[src/rtl/fetch_ctrl.sv]
// fetch_ctrl: PC/fetch/decode sequencer with halt, button resume and optional single-step.
// Define FETCH_STEP_EN to add the step_btn port and single-step fetch while halted.
module fetch_ctrl #(
  parameter int OPC_W = 4,
  parameter int REG_W = 6,
  parameter int ADDR_W = 12,
  parameter logic [ADDR_W-1:0] RESET_PC = '0,
  parameter logic [OPC_W-1:0] HALT_OPC = 4'hF,
  parameter logic [OPC_W-1:0] JUMP_OPC = 4'h2,
  localparam int INSTR_W = OPC_W + 2*REG_W
) (
  input  logic clk,
  input  logic rst,
  input  logic resume_btn,
`ifdef FETCH_STEP_EN
  input  logic step_btn,
`endif
  input  logic [INSTR_W-1:0] instr,
  output logic [ADDR_W-1:0] instr_addr,
  output logic [OPC_W-1:0] opcode,
  output logic [REG_W-1:0] Rm,
  output logic [REG_W-1:0] Rn,
  output logic [ADDR_W-1:0] jump_addr,
  output logic instr_valid,
  output logic halted
);
  typedef enum logic {RUN, HALTED} state_t;
  state_t state, state_nx;
  logic [ADDR_W-1:0] pc;
  logic [OPC_W-1:0] cur_opc;
  logic [2:0] res_sync;
  logic res_edge, step_edge, fetch;
  assign cur_opc = instr[INSTR_W-1 -: OPC_W];
  // two synchroniser flops followed by the previous-value flop for edge detection
  always_ff @(posedge clk or posedge rst)
    if (rst) res_sync <= '0;
    else res_sync <= {res_sync[1:0], resume_btn};
  assign res_edge = res_sync[1] & ~res_sync[2];
`ifdef FETCH_STEP_EN
  logic [2:0] step_sync;
  always_ff @(posedge clk or posedge rst)
    if (rst) step_sync <= '0;
    else step_sync <= {step_sync[1:0], step_btn};
  assign step_edge = step_sync[1] & ~step_sync[2];
`else
  assign step_edge = 1'b0;
`endif
  always_ff @(posedge clk or posedge rst)
    if (rst) state <= RUN;
    else state <= state_nx;
  // a resume edge outranks a step edge while halted
  always_comb begin
    fetch = (state == RUN) | (~res_edge & step_edge);
    state_nx = (state == RUN) ? ((cur_opc == HALT_OPC) ? HALTED : RUN)
                              : (res_edge ? RUN : HALTED);
  end
  always_ff @(posedge clk or posedge rst)
    if (rst) begin
      pc <= RESET_PC;
      opcode <= '0;
      Rm <= '0;
      Rn <= '0;
      jump_addr <= '0;
      instr_valid <= 1'b0;
    end else begin
      instr_valid <= fetch;
      if (fetch) begin
        pc <= (cur_opc == JUMP_OPC) ? instr[ADDR_W-1:0] : pc + ADDR_W'(1);
        opcode <= cur_opc;
        Rm <= instr[2*REG_W-1 -: REG_W];
        Rn <= instr[REG_W-1:0];
        jump_addr <= instr[ADDR_W-1:0];
      end
    end
  assign instr_addr = pc;
  assign halted = (state == HALTED);
endmodule

[config.mk]
export PLATFORM = ihp-sg13g2
export DESIGN_NAME = fetch_ctrl
export DESIGN_NICKNAME = d
export VERILOG_FILES = /design/src/rtl/fetch_ctrl.sv
export SDC_FILE = /design/constraint.sdc
export NUM_CORES = 1
export LEC_CHECK = 0
export ABC_CLOCK_PERIOD_IN_PS = 1100
export BUFFER_PORTS_ARGS = -buffer_cell sg13g2_buf_2
export CORE_MARGIN = 20
export CORE_UTILIZATION = 30
export CTS_CLUSTER_SIZE = 7
export DETAILED_ROUTE_END_ITERATION = 6
export GPL_TIMING_DRIVEN = 0
export HOLD_SLACK_MARGIN = 0.03
export MAX_ROUTING_LAYER = Metal4
export PLACE_DENSITY_LB_ADDON = 0.1
export SLEW_MARGIN = 20
export SYNTH_ARGS = -nofsm -noshare
export SYNTH_HDL_FRONTEND = slang
export SYNTH_SLANG_ARGS = --single-unit
[constraint.sdc]
create_clock -name clk -period 1.1 [get_ports clk]
set_input_delay 0 -clock clk [delete_from_list [all_inputs] [get_ports clk]]
set_output_delay 0 -clock clk [all_outputs]
set_load 0.03 [all_outputs]
[Word level (Yosys, flattened, before mapping)]
Cells that the tools add are included.
Storage, ports and cells
  ROM bits: 0
  memories: 0
  bits in writable memories: 0
  input port bits: 19
  output and inout bits: 42
  logic and storage cells: 18
  bits in latches: 0
  register bits after elaboration: 45
Operators by class
  shift-type cells: 0
  add/subtract/negate cells: 1
  magnitude comparators: 0
  mux-type cells: 4
  divide/modulo/power cells: 0
  equality and inequality tests: 2
  $mul: 0
  bitwise logic cells: 3
  reductions and logical operators: 0
Operator list (number)
  $add 12x1->12 const B: 1
  $mux 12: 1
  $eq 4x2->1 const B: 1
  $eq 4x4->1 const B: 1
  $mux 1: 3
  $not 1->1: 2
  $and 1x1->1: 1

[Logic depth before layout (Yosys ltp)]
Gate-level depths: netlist of the first run.
  word-level depth: 4
  depth in mapped cells: 5
  mapped depth without buffers: 4

[Worst setup path before layout of the first run]
OpenSTA, ideal clock, no wires.
  path kind: register to register
  from: reg pc[1] (netlist: instr_addr[1])
  to: reg pc[9] (netlist: instr_addr[9])
  buffers on the path: 1
  slack: 0.026 ns
  required time: 0.978 ns
  period minus slack after synthesis: 1.074 ns
  arrival time: 0.952 ns
  cell stages (with the launch flop): 6
  setup time: 0.122 ns
  cell sequence: dfrbpq_1 -> and4_1 -> buf_8 -> nand3_1 -> or4_1 -> nand3_1
Between the ends
  cells in the longest elaborated chain, start to end: 2
RTL lines
  start, declared: RTL line 29  | logic [ADDR_W-1:0] pc;
  start signal, assigned: RTL line 68  | pc <= (cur_opc == JUMP_OPC) ? instr[ADDR_W-1:0] : pc + ADDR_W'(1);
  $add 12x1->12: RTL line 68
  $mux 12: RTL line 68
No other way between the ends.
A chain may end at the register's enable or synchronous reset.

[Worst setup path in the final report of the first run]
  from: reg pc[0] (netlist: instr_addr[0])
  to: reg pc[9] (netlist: instr_addr[9])
The elaborated chain is that of the path after synthesis.

==> Flow_metrics.wiki, run 1 <==
{| class="wikitable"
! Metric !! Value
|-
| Number of nets in the layout || 284
|-
| All-layer global routing usage || 7.447%
|-
| Worst setup path start || instr_addr[0]$_DFFE_PP0N_
|-
| Share of cells above drive strength 1 || 31.11%
|-
| Hold worst-path end || instr_addr[2]$_DFFE_PP0N_
|-
| Area taken by flip-flops and latches || 1620 um^2
|-
| Average via count per standard cell || 5.730
|-
| Effective utilization at floorplan || 31.47%
|-
| Count of final setup violators || 0
|-
| Switching share of total power || 34.40%
|-
| Total congestion overflow after global routing || 0
|-
| Max Root-Sink Buffers || 2
|-
| Worst setup path category || reg2reg
|-
| Layout Skew || 0.002837 ns
|-
| RSZ-0062 raised after global routing || false
|-
| Gate Count Post-Synth || 161
|-
| Predominant post-synthesis flop cell || sg13g2_dfrbpq_1
|-
| Cell depth of the worst flop-to-flop path || 6
|-
| Die Y-Extent || 138.5 um
|-
| Min-Delay Path Depth || 5
|-
| Initial antenna violation count || 0
|-
| Max-fanout violation count || 0
|-
| Tcrit/Tclk final || 94.28%
|-
| N_diodes || 0
|-
| Overall via count from detail_route || 1547
|-
| Post-detailed-placement cell area || 3551 um^2
|-
| Most common library cells after synthesis || 33 x sg13g2_dfrbpq_1, 16 x sg13g2_buf_1, 12 x sg13g2_o21ai_1
|-
| IO Pins || 61
|-
| YS warnings || 1
|-
| Clock tree sinks || 33
|-
| Part of the total power dissipated in the clock network || 12.6%
|-
| TritonRoute pass-1 iters || 4
|-
| Reg-to-reg critical path endpoint || instr_addr[9]$_DFFE_PP0N_
|-
| Leading cell type by number of instances after synthesis || sg13g2_dfrbpq_1
|-
| Min-delay src || instr[12]
|-
| Top cells by area, synth || sg13g2_dfrbpq_1 56%, sg13g2_mux2_1 6.2%, sg13g2_buf_1 4.0%
|-
| Metal3 routed wirelength || 3.599 mm
|-
| Sequential cell area fraction in the yosys report || 55.52%
|-
| Count of non-filler cells in the finished layout || 270
|-
| Worst min path class || in2reg
|-
| Final critical delay including setup and external delays || 1.037 ns
|-
| Number of nets with antenna violations after routing || 0
|-
| Via count of the first global-routing pass || 1662
|-
| Share of power burned in registers || 48.4%
|-
| Post-synthesis cell area || 2912 um^2
|-
| Metal2 wire length || 3.759 mm
|-
| Clock-pin transition on the worst setup and hold timing paths || 0.04 ns
|-
| Die outline width || 138.5 um
|-
| Data arrival time of the critical path || 1.14 ns
|-
| Tap cells || 0
|-
| Tightest Pin Transition || 0.2325 ns
|-
| Buffer type at the clock tree root || sg13g2_buf_4
|-
| Worst slew margin || 90.73%
|-
| Startpoint of the worst-slack reg-to-reg timing path || instr_addr[0]$_DFFE_PP0N_
|-
| Total Die Area || 19190 um^2
|-
| Placer Congestion || 0.6606
|-
| Std cell rows || 25
|-
| TritonCTS Buffers || 9
|-
| Final Slew Violations || 0
|-
| Cell with the largest stage delay on the worst path || sg13g2_or4_1
|-
| Register bit total from synthesis || 33
|-
| Core utilization of the finished layout || 43.78%
|-
| Placeable core region || 9253 um^2
|-
| Run status || complete, no violations
|-
| Hold violation count in the final report || 0
|-
| Number of input and output port buffers inserted || 60
|-
| Maximum achievable frequency || 964.2 MHz
|-
| Biggest area consumer among synthesized cells || sg13g2_dfrbpq_1
|-
| Net Count, Synth || 180
|-
| Number of levels the H-tree was split into || 3
|-
| Final wirelength || 7.407 mm
|-
| Multi-input combinational cell area || 1094 um^2
|-
| DRT iter0 DRCs || 56
|-
| First-pass GRT wire length || 11.08 mm
|-
| R2r setup slk || 0.06 ns
|-
| Leakage || 347.8 nW
|-
| Number of distinct standard cells referenced by the synthesized netlist || 29
|-
| Wire length on Metal4 || 48 um
|-
| Internal power || 3.275 mW
|-
| Setup TNS || 0 ns
|-
| Final-layout fill cell count || 588
|-
| Ordered cell list for the critical path || buf_4 > and4_1 > buf_8 > nand3_1 > or4_1 > nand3_1
|-
| CTS tree || done
|-
| Pin count of the biggest net entering global routing || 9
|-
| Maximum single-stage delay on the critical path || 0.21 ns
|-
| Max-cap violation count || 0
|-
| Area added between synthesis and finish || 39.13%
|-
| Placed wire-length estimate after detailed placement || 5.582 mm
|-
| Average wire per cell in the routed design || 27.43 um
|-
| P per Cell Area || 1232 nW/um^2
|-
| Post-route cell area || 4052 um^2
|-
| Cell mode on critical path || sg13g2_nand3_1
|-
| Net Switching || 1.717 mW
|-
| Share of total power in combinational logic || 38.9%
|-
| Smallest hold slack || 0.1699 ns
|-
| Data required time of the critical path || 1.21 ns
|-
| Number of placed instances, taps included || 234
|-
| Maximum fanout along the worst path || 8
|-
| Element type at the critical path start || flip-flop
|-
| Final routed DRC violation total || 0
|-
| Clock latency at the later pin of the worst-skew pair || 0.23 ns
|-
| Share of the synthesized area in the top cell type || 55.52%
|-
| Kind of end point of the critical path || flip-flop
|-
| Worst vdd ir || 0.007290 V
|-
| Average footprint of a synthesized cell || 18.09 um^2
|}
metal layers:
layer / track usage [%] / vias to the layer above / share of wire [%]
Metal1: - / 809 / -
Metal2: 12.73 / 726 / 51
Metal3: 9.081 / 12 / 49
Metal5: - / - / 0
Metal4: 0 / 0 / 0.65
state kept, by name, summed over array words and instances, names as in the netlist:
register / flops
Rm: 6
Rn: 5
halted: 1
instr_addr: 12
instr_valid: 1
jump_addr: 1
opcode: 4
res_sync: 3
how the worst max path moves through the flow:
stage | to | slack (ns) | depth (start not counted)
2_1_floorplan | instr_addr[9]$_DFFE_PP0N_ | 0.03 | 5
3_3_place_gp | Rm[1]$_DFFE_PP0N_ | -0.02 | 2
3_5_place_dp | opcode[1]$_DFFE_PP0N_ | -0.25 | 5
4_1_cts | opcode[0]$_DFFE_PP0N_ | 0.02 | 5
5_1_grt | opcode[0]$_DFFE_PP0N_ | 0.00005 | 5
6_report | instr_addr[9]$_DFFE_PP0N_ | 0.06 | 6
critical path: cells and delay by family (launching register included):
family                 cells  cell delay [ns]
buffers and inverters      2             0.20
flip-flops                 1             0.19
AND/OR/NAND/NOR            4             0.53
metrics by stage:
step | setup WS, ns | power, mW
final | 0.06292 | 4.993
after global routing | 0.00004907 | 5.264
after CTS | 0.01699 | 5.023
after detailed placement | -0.2504 | 4.327
after global placement | -0.02456 | 4.273
after floorplan | 0.02594 | 3.567
power groups by stage:
stage	Combinational (mW)	Clock, mW	Sequential [mW]
floorplan	0.804	0	2.76
global placement	1.83	0	2.44
detailed placement	1.90	0	2.42
CTS	1.97	0.647	2.41
global route	2.11	0.696	2.46
finish	1.94	0.629	2.42
kinds of logic after synthesis:
group / share of synthesized area [%]
DFF: 55.52
AOI/OAI and AO/OA: 13.32
buffers and inverters: 6.917
and+or+nand+nor: 18.01
muxes: 6.231
cells in the final DEF, fill, tap and decap left out, types with 3 or more instances in the layout:
cell,n
sg13g2_nor2b_1,5
sg13g2_a21oi_1,10
sg13g2_a21o_1,4
sg13g2_a22oi_1,10
sg13g2_nand2b_1,3
sg13g2_mux2_1,10
sg13g2_or4_1,3
sg13g2_nor2_1,4
sg13g2_nor3_1,3
sg13g2_inv_1,15
sg13g2_nand2_1,5
sg13g2_o21ai_1,12
sg13g2_nand3_1,11
sg13g2_dlygate4sd3_1,18
sg13g2_dfrbpq_1,31
sg13g2_buf_4,11
sg13g2_buf_2,65
sg13g2_buf_1,26
sg13g2_nand4_1,4
timing repair:
| item | in CTS | in global routing |
|---|---|---|
| gates cloned | 0 | 0 |
| hold buffers | 18 | 0 |
| hold endpoints to repair | 22 | 0 |
| setup buffers | 0 | 2 |
| setup endpoints to repair | 14 | 17 |
| gates resized for setup | 5 | 4 |
cell type report:
class / instances / area share [%]
plain buffers: 19 / 3.941
clock inverters: 7 / 0.9404
flip-flops and latches: 33 / 39.99
clock buffers: 9 / 3.224
repair buffers: 93 / 23.82
multi-input cells: 101 / 27.00
inverters: 8 / 1.075
(Power assumes the default switching activity.)
==> run 2: changes to the inputs <==
Settings changed: GPL_ROUTABILITY_DRIVEN from default to 0, MAX_ROUTING_LAYER Metal4 to default, PLACE_DENSITY_LB_ADDON 0.1 to default.
==> run 2 against run 1 <==
Compared with the run above: sequential power barely moved; final cell count did not move; largest power group unchanged; clock power fell by 2%; power rose by 0.28%; largest cell class unchanged; final area rose by 0.31%; register-to-register slack barely moved; via count fell by 2.1%; highest routed layer unchanged; combinational power barely moved.
==> Flow_metrics.wiki, run 2 (same netlist as run 1, synthesis figures left out) <==
{| class="wikitable"
! Metric !! Value
|-
| Share of cells above drive strength 1 || 31.85%
|-
| Smallest hold slack || 0.1577 ns
|-
| Setup TNS || 0 ns
|-
| Worst setup path category || reg2reg
|-
| Total Die Area || 19190 um^2
|-
| N_diodes || 0
|-
| Die outline width || 138.5 um
|-
| CTS tree || done
|-
| Placeable core region || 9253 um^2
|-
| Area added between synthesis and finish || 39.56%
|-
| Number of nets with antenna violations after routing || 0
|-
| Layout Skew || 0.004046 ns
|-
| Overall via count from detail_route || 1514
|-
| Tcrit/Tclk final || 94.85%
|-
| Run status || complete, no violations
|-
| Leading cell type in the layout, fill and taps excluded || sg13g2_buf_2
|-
| Final critical delay including setup and external delays || 1.043 ns
|-
| Pin count of the biggest net entering global routing || 9
|-
| Clock tree sinks || 33
|-
| Number of levels the H-tree was split into || 3
|-
| Worst vdd ir || 0.01290 V
|-
| Clock-pin transition on the worst setup and hold timing paths || 0.04 ns
|-
| Hold violation count in the final report || 0
|-
| Max-cap violation count || 0
|-
| All-layer global routing usage || 5.306%
|-
| Final Slew Violations || 0
|-
| Leakage || 349.4 nW
|-
| Final wirelength || 7.225 mm
|-
| Final routed DRC violation total || 0
|-
| Max Root-Sink Buffers || 2
|-
| Maximum achievable frequency || 958.4 MHz
|-
| Tap cells || 0
|-
| Total congestion overflow after global routing || 0
|-
| Element type at the critical path start || flip-flop
|-
| Maximum fanout along the worst path || 8
|-
| Data arrival time of the critical path || 1.15 ns
|-
| Kind of end point of the critical path || flip-flop
|-
| Worst min path class || in2reg
|-
| Clock latency at the later pin of the worst-skew pair || 0.23 ns
|-
| Data required time of the critical path || 1.21 ns
|-
| Initial antenna violation count || 0
|-
| Buffer type at the clock tree root || sg13g2_buf_4
|-
| Effective utilization at floorplan || 31.47%
|-
| Worst slew margin || 90.12%
|-
| Die Y-Extent || 138.5 um
|-
| Placed wire-length estimate after detailed placement || 5.499 mm
|-
| Count of final setup violators || 0
|-
| TritonRoute pass-1 iters || 4
|-
| Post-route cell area || 4064 um^2
|-
| Number of nets in the layout || 284
|-
| Most frequent cells in the layout || 65 x sg13g2_buf_2, 29 x sg13g2_dfrbpq_1, 26 x sg13g2_buf_1
|-
| Average via count per standard cell || 5.607
|-
| Number of input and output port buffers inserted || 60
|-
| First-pass GRT wire length || 10.86 mm
|-
| Std cell rows || 25
|-
| RSZ-0062 raised after global routing || false
|-
| Flip-flop count of the largest register, all copies and words added || 12
|-
| DRT iter0 DRCs || 38
|-
| Post-detailed-placement cell area || 3551 um^2
|-
| IO Pins || 61
|-
| P per Cell Area || 1232 nW/um^2
|-
| TritonCTS Buffers || 9
|-
| Average wire per cell in the routed design || 26.76 um
|-
| Tightest Pin Transition || 0.2478 ns
|-
| Via count of the first global-routing pass || 1560
|-
| Total power consumption of the routed design || 5.006 mW
|-
| Max-fanout violation count || 0
|}
run 2: cell types whose count changed in the layout (fill, tap and decap cells not counted):
cell,change
sg13g2_buf_4,-1
sg13g2_dfrbpq_2,+2
sg13g2_dfrbpq_1,-2
sg13g2_buf_8,+1
run 2: cell type report:
class	instances	area [um^2]
Buffer	19	159.7
Sequential cell	33	1624
Clock inverter	7	38.10
Multi-Input combinational cell	101	1094
Timing Repair Buffer	93	974.3
Fill cell	579	5189
Clock buffer	9	130.6
Inverter	8	43.55
run 2: timing repair:
action                                 in CTS  in global routing
cloned                                      0                  0
pin swaps                                   0                  1
resized for setup                           5                  7
hold buffers                               18                  0
setup buffers                               0                  2
setup endpoints to repair                  13                 16
endpoints found under the hold margin      22                  0
run 2: power breakdown:
part | internal (mW) | switching (mW)
logic | 0.808 | 1.16
registers | 2.18 | 0.245
clock network | 0.318 | 0.299
total | 3.30 | 1.70
run 2: worst paths after layout:
kind                                              to                 startpoint  slack (ns)  cells after the start
min in group asynchronous      res_sync[1]$_DFF_PP0_                        rst        0.19                      3
min                        instr_addr[5]$_DFFE_PP0N_                  instr[13]        0.16                      5
max in group asynchronous          Rn[4]$_DFFE_PP0N_                        rst        0.61                      4
min reg2reg                    res_sync[1]$_DFF_PP0_      res_sync[0]$_DFF_PP0_        0.19                      0
max                        instr_addr[8]$_DFFE_PP0N_  instr_addr[0]$_DFFE_PP0N_        0.06                      6
max reg2reg                instr_addr[8]$_DFFE_PP0N_  instr_addr[0]$_DFFE_PP0N_        0.06                      6
run 2: routing by layer:
layer | global-route usage (%) | up-vias | wire, um
Metal3 | 8.333 | 19 | 3280
Metal4 | 0 | 0 | 94
Metal1 | - | 810 | -
Metal5 | 0 | - | 0
Metal2 | 13.53 | 685 | 3850
run 2: per-stage QoR:
step	utilization, %	worst slack, ns	instances
final	43.92	0.05660	270
after global routing	43.92	0.004947	270
after CTS	43.51	0.01494	268
after detailed placement	38.37	-0.1952	234
after global placement	37.35	0.006421	221
after floorplan	-	0.02594	161
run 2: worst max-delay path, stage by stage, from the launching register on:
cell	delay (ns)
sg13g2_dfrbpq_2	0.20
sg13g2_buf_8	0.08
sg13g2_and4_1	0.15
sg13g2_buf_8	0.09
sg13g2_nand3_1	0.15
sg13g2_or4_1	0.22
sg13g2_nand3_1	0.04
==> run 3: changes to the inputs <==
Settings changed: ABC_AREA from default to 1, PLACE_DENSITY_LB_ADDON from default to 0.12, SETUP_SLACK_MARGIN from default to 0.4.
==> run 3 against run 2 <==
Compared with the run above: power shrank 16%; largest power group unchanged; sequential share of layout area shrank 2.9 points; flip-flop and latch count is the same; critical endpoint is now instr_addr[9]$_DFFE_PP0N_; the run now ends with negative setup slack unresolved; maximum frequency shrank 15%.
==> Flow_metrics.wiki, run 3 <==
{| class="wikitable"
! Metric !! Value
|-
| Clock latency at the later pin of the worst-skew pair || 0.23 ns
|-
| First-pass GRT wire length || 10.10 mm
|-
| Top cells by area, synth || sg13g2_dfrbpq_1 58%, sg13g2_o21ai_1 6.9%, sg13g2_mux2_1 6.6%
|-
| Final Slew Violations || 0
|-
| Placed wire-length estimate after detailed placement || 5.120 mm
|-
| Part of the total power dissipated in the clock network || 15.3%
|-
| Pin count of the biggest net entering global routing || 9
|-
| Worst slew margin || 90.28%
|-
| Element type at the critical path start || flip-flop
|-
| P per Cell Area || 960.6 nW/um^2
|-
| Number of distinct standard cells referenced by the synthesized netlist || 20
|-
| Initial antenna violation count || 0
|-
| Clock tree sinks || 33
|-
| Tightest Pin Transition || 0.2438 ns
|-
| Clock-pin transition on the worst setup and hold timing paths || 0.04 ns
|-
| Run status || complete, but fails checks
|-
| Predominant post-synthesis flop cell || sg13g2_dfrbpq_1
|-
| Effective utilization at floorplan || 31.93%
|-
| Overall via count from detail_route || 1506
|-
| Std cell rows || 24
|-
| Die outline width || 136.0 um
|-
| Kind of end point of the critical path || flip-flop
|-
| Total congestion overflow after global routing || 0
|-
| Biggest area consumer among synthesized cells || sg13g2_dfrbpq_1
|-
| Sequential cell area fraction in the yosys report || 58.43%
|-
| Metal3 track demand over resource || 8.091%
|-
| Share of power burned in registers || 51.1%
|-
| Share of total power in combinational logic || 33.6%
|-
| Net Switching || 1.272 mW
|-
| Number of nets in the layout || 305
|-
| DRT iter0 DRCs || 114
|-
| Worst setup path category || reg2reg
|-
| Total Die Area || 18510 um^2
|-
| Metal2 GRT Util || 14.21%
|-
| TritonRoute pass-1 iters || 4
|-
| Switching share of total power || 30.15%
|-
| Setup TNS || -0.4208 ns
|-
| Final critical delay including setup and external delays || 1.232 ns
|-
| Worst path bufs/invs || 2
|-
| Number of levels the H-tree was split into || 3
|-
| Leading cell type in the layout, fill and taps excluded || sg13g2_buf_2
|-
| Cell with the largest stage delay on the worst path || sg13g2_dfrbpq_2
|-
| Tap cells || 0
|-
| Post-synthesis cell area || 2767 um^2
|-
| Leading cell type by number of instances after synthesis || sg13g2_dfrbpq_1
|-
| GRT busiest layer || Metal2
|-
| Cell depth of the worst flop-to-flop path || 9
|-
| Max Root-Sink Buffers || 2
|-
| Layout Skew || 0.003615 ns
|-
| Max-fanout violation count || 0
|-
| Final-layout fill cell count || 501
|-
| Smallest hold slack || 0.1087 ns
|-
| Metal4 GRT Util || 0%
|-
| Via count of the first global-routing pass || 1400
|-
| Cell type group with the largest total delay on the critical path || simple AND/OR/NAND/NOR gates
|-
| All-layer global routing usage || 5.391%
|-
| Net Count, Synth || 178
|-
| Maximum single-stage delay on the critical path || 0.20 ns
|-
| IO Pins || 61
|-
| Hold violation count in the final report || 0
|-
| Average via count per standard cell || 5.175
|-
| N_diodes || 0
|-
| Logic depth of the worst setup path including buffers || 9
|-
| Worst-case setup margin in the final layout || -0.1323 ns
|-
| Ordered cell list for the critical path || nand2_2 > nor3_2 > nand4_1 > nor3_2 > buf_2 > buf_1 > xnor2_1 > o21ai_1 > o21ai_1
|-
| Failing checks || negative setup slack
|-
| Core utilization of the finished layout || 50.69%
|-
| Maximum achievable frequency || 811.5 MHz
|-
| Most common library cells after synthesis || 33 x sg13g2_dfrbpq_1, 23 x sg13g2_inv_1, 21 x sg13g2_nand2_1, 21 x sg13g2_o21ai_1, 14 x sg13g2_buf_1
|-
| Worst vdd ir || 0.01362 V
|-
| Final wirelength || 7.353 mm
|-
| Average footprint of a synthesized cell || 17.40 um^2
|-
| Data arrival time of the critical path || 1.35 ns
|-
| Register bit total from synthesis || 33
|-
| Data required time of the critical path || 1.22 ns
|-
| Number of input and output port buffers inserted || 60
|-
| Maximum fanout along the worst path || 4
|-
| Number of nets with antenna violations after routing || 0
|-
| Placeable core region || 8666 um^2
|-
| YS warnings || 1
|-
| Gate Count Post-Synth || 159
|-
| Tcrit/Tclk final || 112.0%
|-
| Flip-flop count of the largest register, all copies and words added || 12
|-
| Die Y-Extent || 136.0 um
|-
| Share of the synthesized area in the top cell type || 58.43%
|-
| Buffer type at the clock tree root || sg13g2_buf_4
|-
| Average wire per cell in the routed design || 25.27 um
|-
| Area added between synthesis and finish || 58.75%
|-
| Max-cap violation count || 0
|-
| Most frequent cells in the layout || 69 x sg13g2_buf_2, 34 x sg13g2_buf_1, 28 x sg13g2_dfrbpq_1
|-
| Leakage || 303.7 nW
|-
| CTS tree || done
|-
| RSZ-0062 raised after global routing || true
|-
| Count of final setup violators || 5
|-
| TritonCTS Buffers || 9
|-
| Worst min path class || in2async
|-
| Internal power || 2.947 mW
|-
| Share of cells above drive strength 1 || 40.21%
|-
| Final routed DRC violation total || 0
|}
run 3: cell types whose count changed after synthesis, sizes merged, moves of 4 or more:
| cell | before | now |
|---|---|---|
| inv | 8 | 25 |
| o21ai | 12 | 21 |
| a21o | 4 | 0 |
| a22oi | 10 | 5 |
| nor2b | 6 | 0 |
| nand2 | 6 | 22 |
| nand3 | 11 | 3 |
run 3: worst reg2reg max path: stages (launching register included):
cell	delay, ns
sg13g2_dfrbpq_2	0.20
sg13g2_nand2_2	0.06
sg13g2_nor3_2	0.10
sg13g2_nand4_1	0.20
sg13g2_nor3_2	0.16
sg13g2_buf_2	0.13
sg13g2_buf_1	0.07
sg13g2_xnor2_1	0.06
sg13g2_o21ai_1	0.09
sg13g2_o21ai_1	0.05
run 3: through the flow:
| stage | total power, mW | setup slack [ns] | area (um^2) | instances |
|---|---|---|---|---|
| 2_1_floorplan | 2.864 | -0.07076 | 2821 | 159 |
| 3_3_place_gp | 3.266 | -0.1695 | 3366 | 219 |
| 3_5_place_dp | 3.298 | -0.1825 | 3446 | 230 |
| 4_1_cts | 4.092 | -0.06734 | 4139 | 274 |
| 5_1_grt | 4.410 | -0.2102 | 4393 | 291 |
| 6_report | 4.220 | -0.1323 | 4393 | 291 |
run 3: worst paths after layout:
kind | endpoint | start | slack [ns]
min in group clk | instr_addr[11]$_DFFE_PP0N_ | instr[12] | 0.20
max in group asynchronous | Rm[4]$_DFFE_PP0N_ | rst | 0.68
max reg2reg | instr_addr[9]$_DFFE_PP0N_ | instr_addr[0]$_DFFE_PP0N_ | -0.13
max | instr_addr[9]$_DFFE_PP0N_ | instr_addr[0]$_DFFE_PP0N_ | -0.13
min reg2reg | res_sync[1]$_DFF_PP0_ | res_sync[0]$_DFF_PP0_ | 0.20
min | opcode[3]$_DFFE_PP0N_ | rst | 0.11
run 3: metal layers:
metal | wire (um) | up-vias
Metal4 | 202 | 0
Metal3 | 3043 | 34
Metal5 | 0 | -
Metal1 | - | 802
Metal2 | 4107 | 670
run 3: power by group through the flow:
stage | clock (mW) | sequential, mW | combinational (mW)
3_5_place_dp | 0 | 2.17 | 1.13
6_report | 0.646 | 2.15 | 1.42
5_1_grt | 0.707 | 2.18 | 1.52
2_1_floorplan | 0 | 2.40 | 0.461
4_1_cts | 0.655 | 2.15 | 1.29
3_3_place_gp | 0 | 2.16 | 1.11
run 3: logic make-up after synthesis:
| logic type | synth area share (%) |
|---|---|
| buffers and inverters | 10.43 |
| and+or+nand+nor | 10.75 |
| xor gates and xnor gates | 1.049 |
| AOI/OAI and AO/OA | 12.78 |
| muxes | 6.558 |
| DFF | 58.43 |
run 3: final cells by class:
type	instances	area [um^2]	share of cell area, %
sequential	33	1626	37.01
inverter	25	157.9	3.594
multi-input combinational	84	905.4	20.61
clock buffer	9	130.6	2.974
clock inverter	7	38.10	0.8674
buffer	17	248.6	5.659
timing repair buffer	116	1286	29.29
run 3: repair_timing:
| item | 4_1_cts | 5_1_grt |
|---|---|---|
| hold buffers | 17 | 1 |
| setup buffers | 11 | 16 |
| resized for setup | 20 | 30 |
| pin swaps | 7 | 11 |
| endpoints found under the hold margin | 27 | 2 |
| setup endpoints to repair | 27 | 25 |
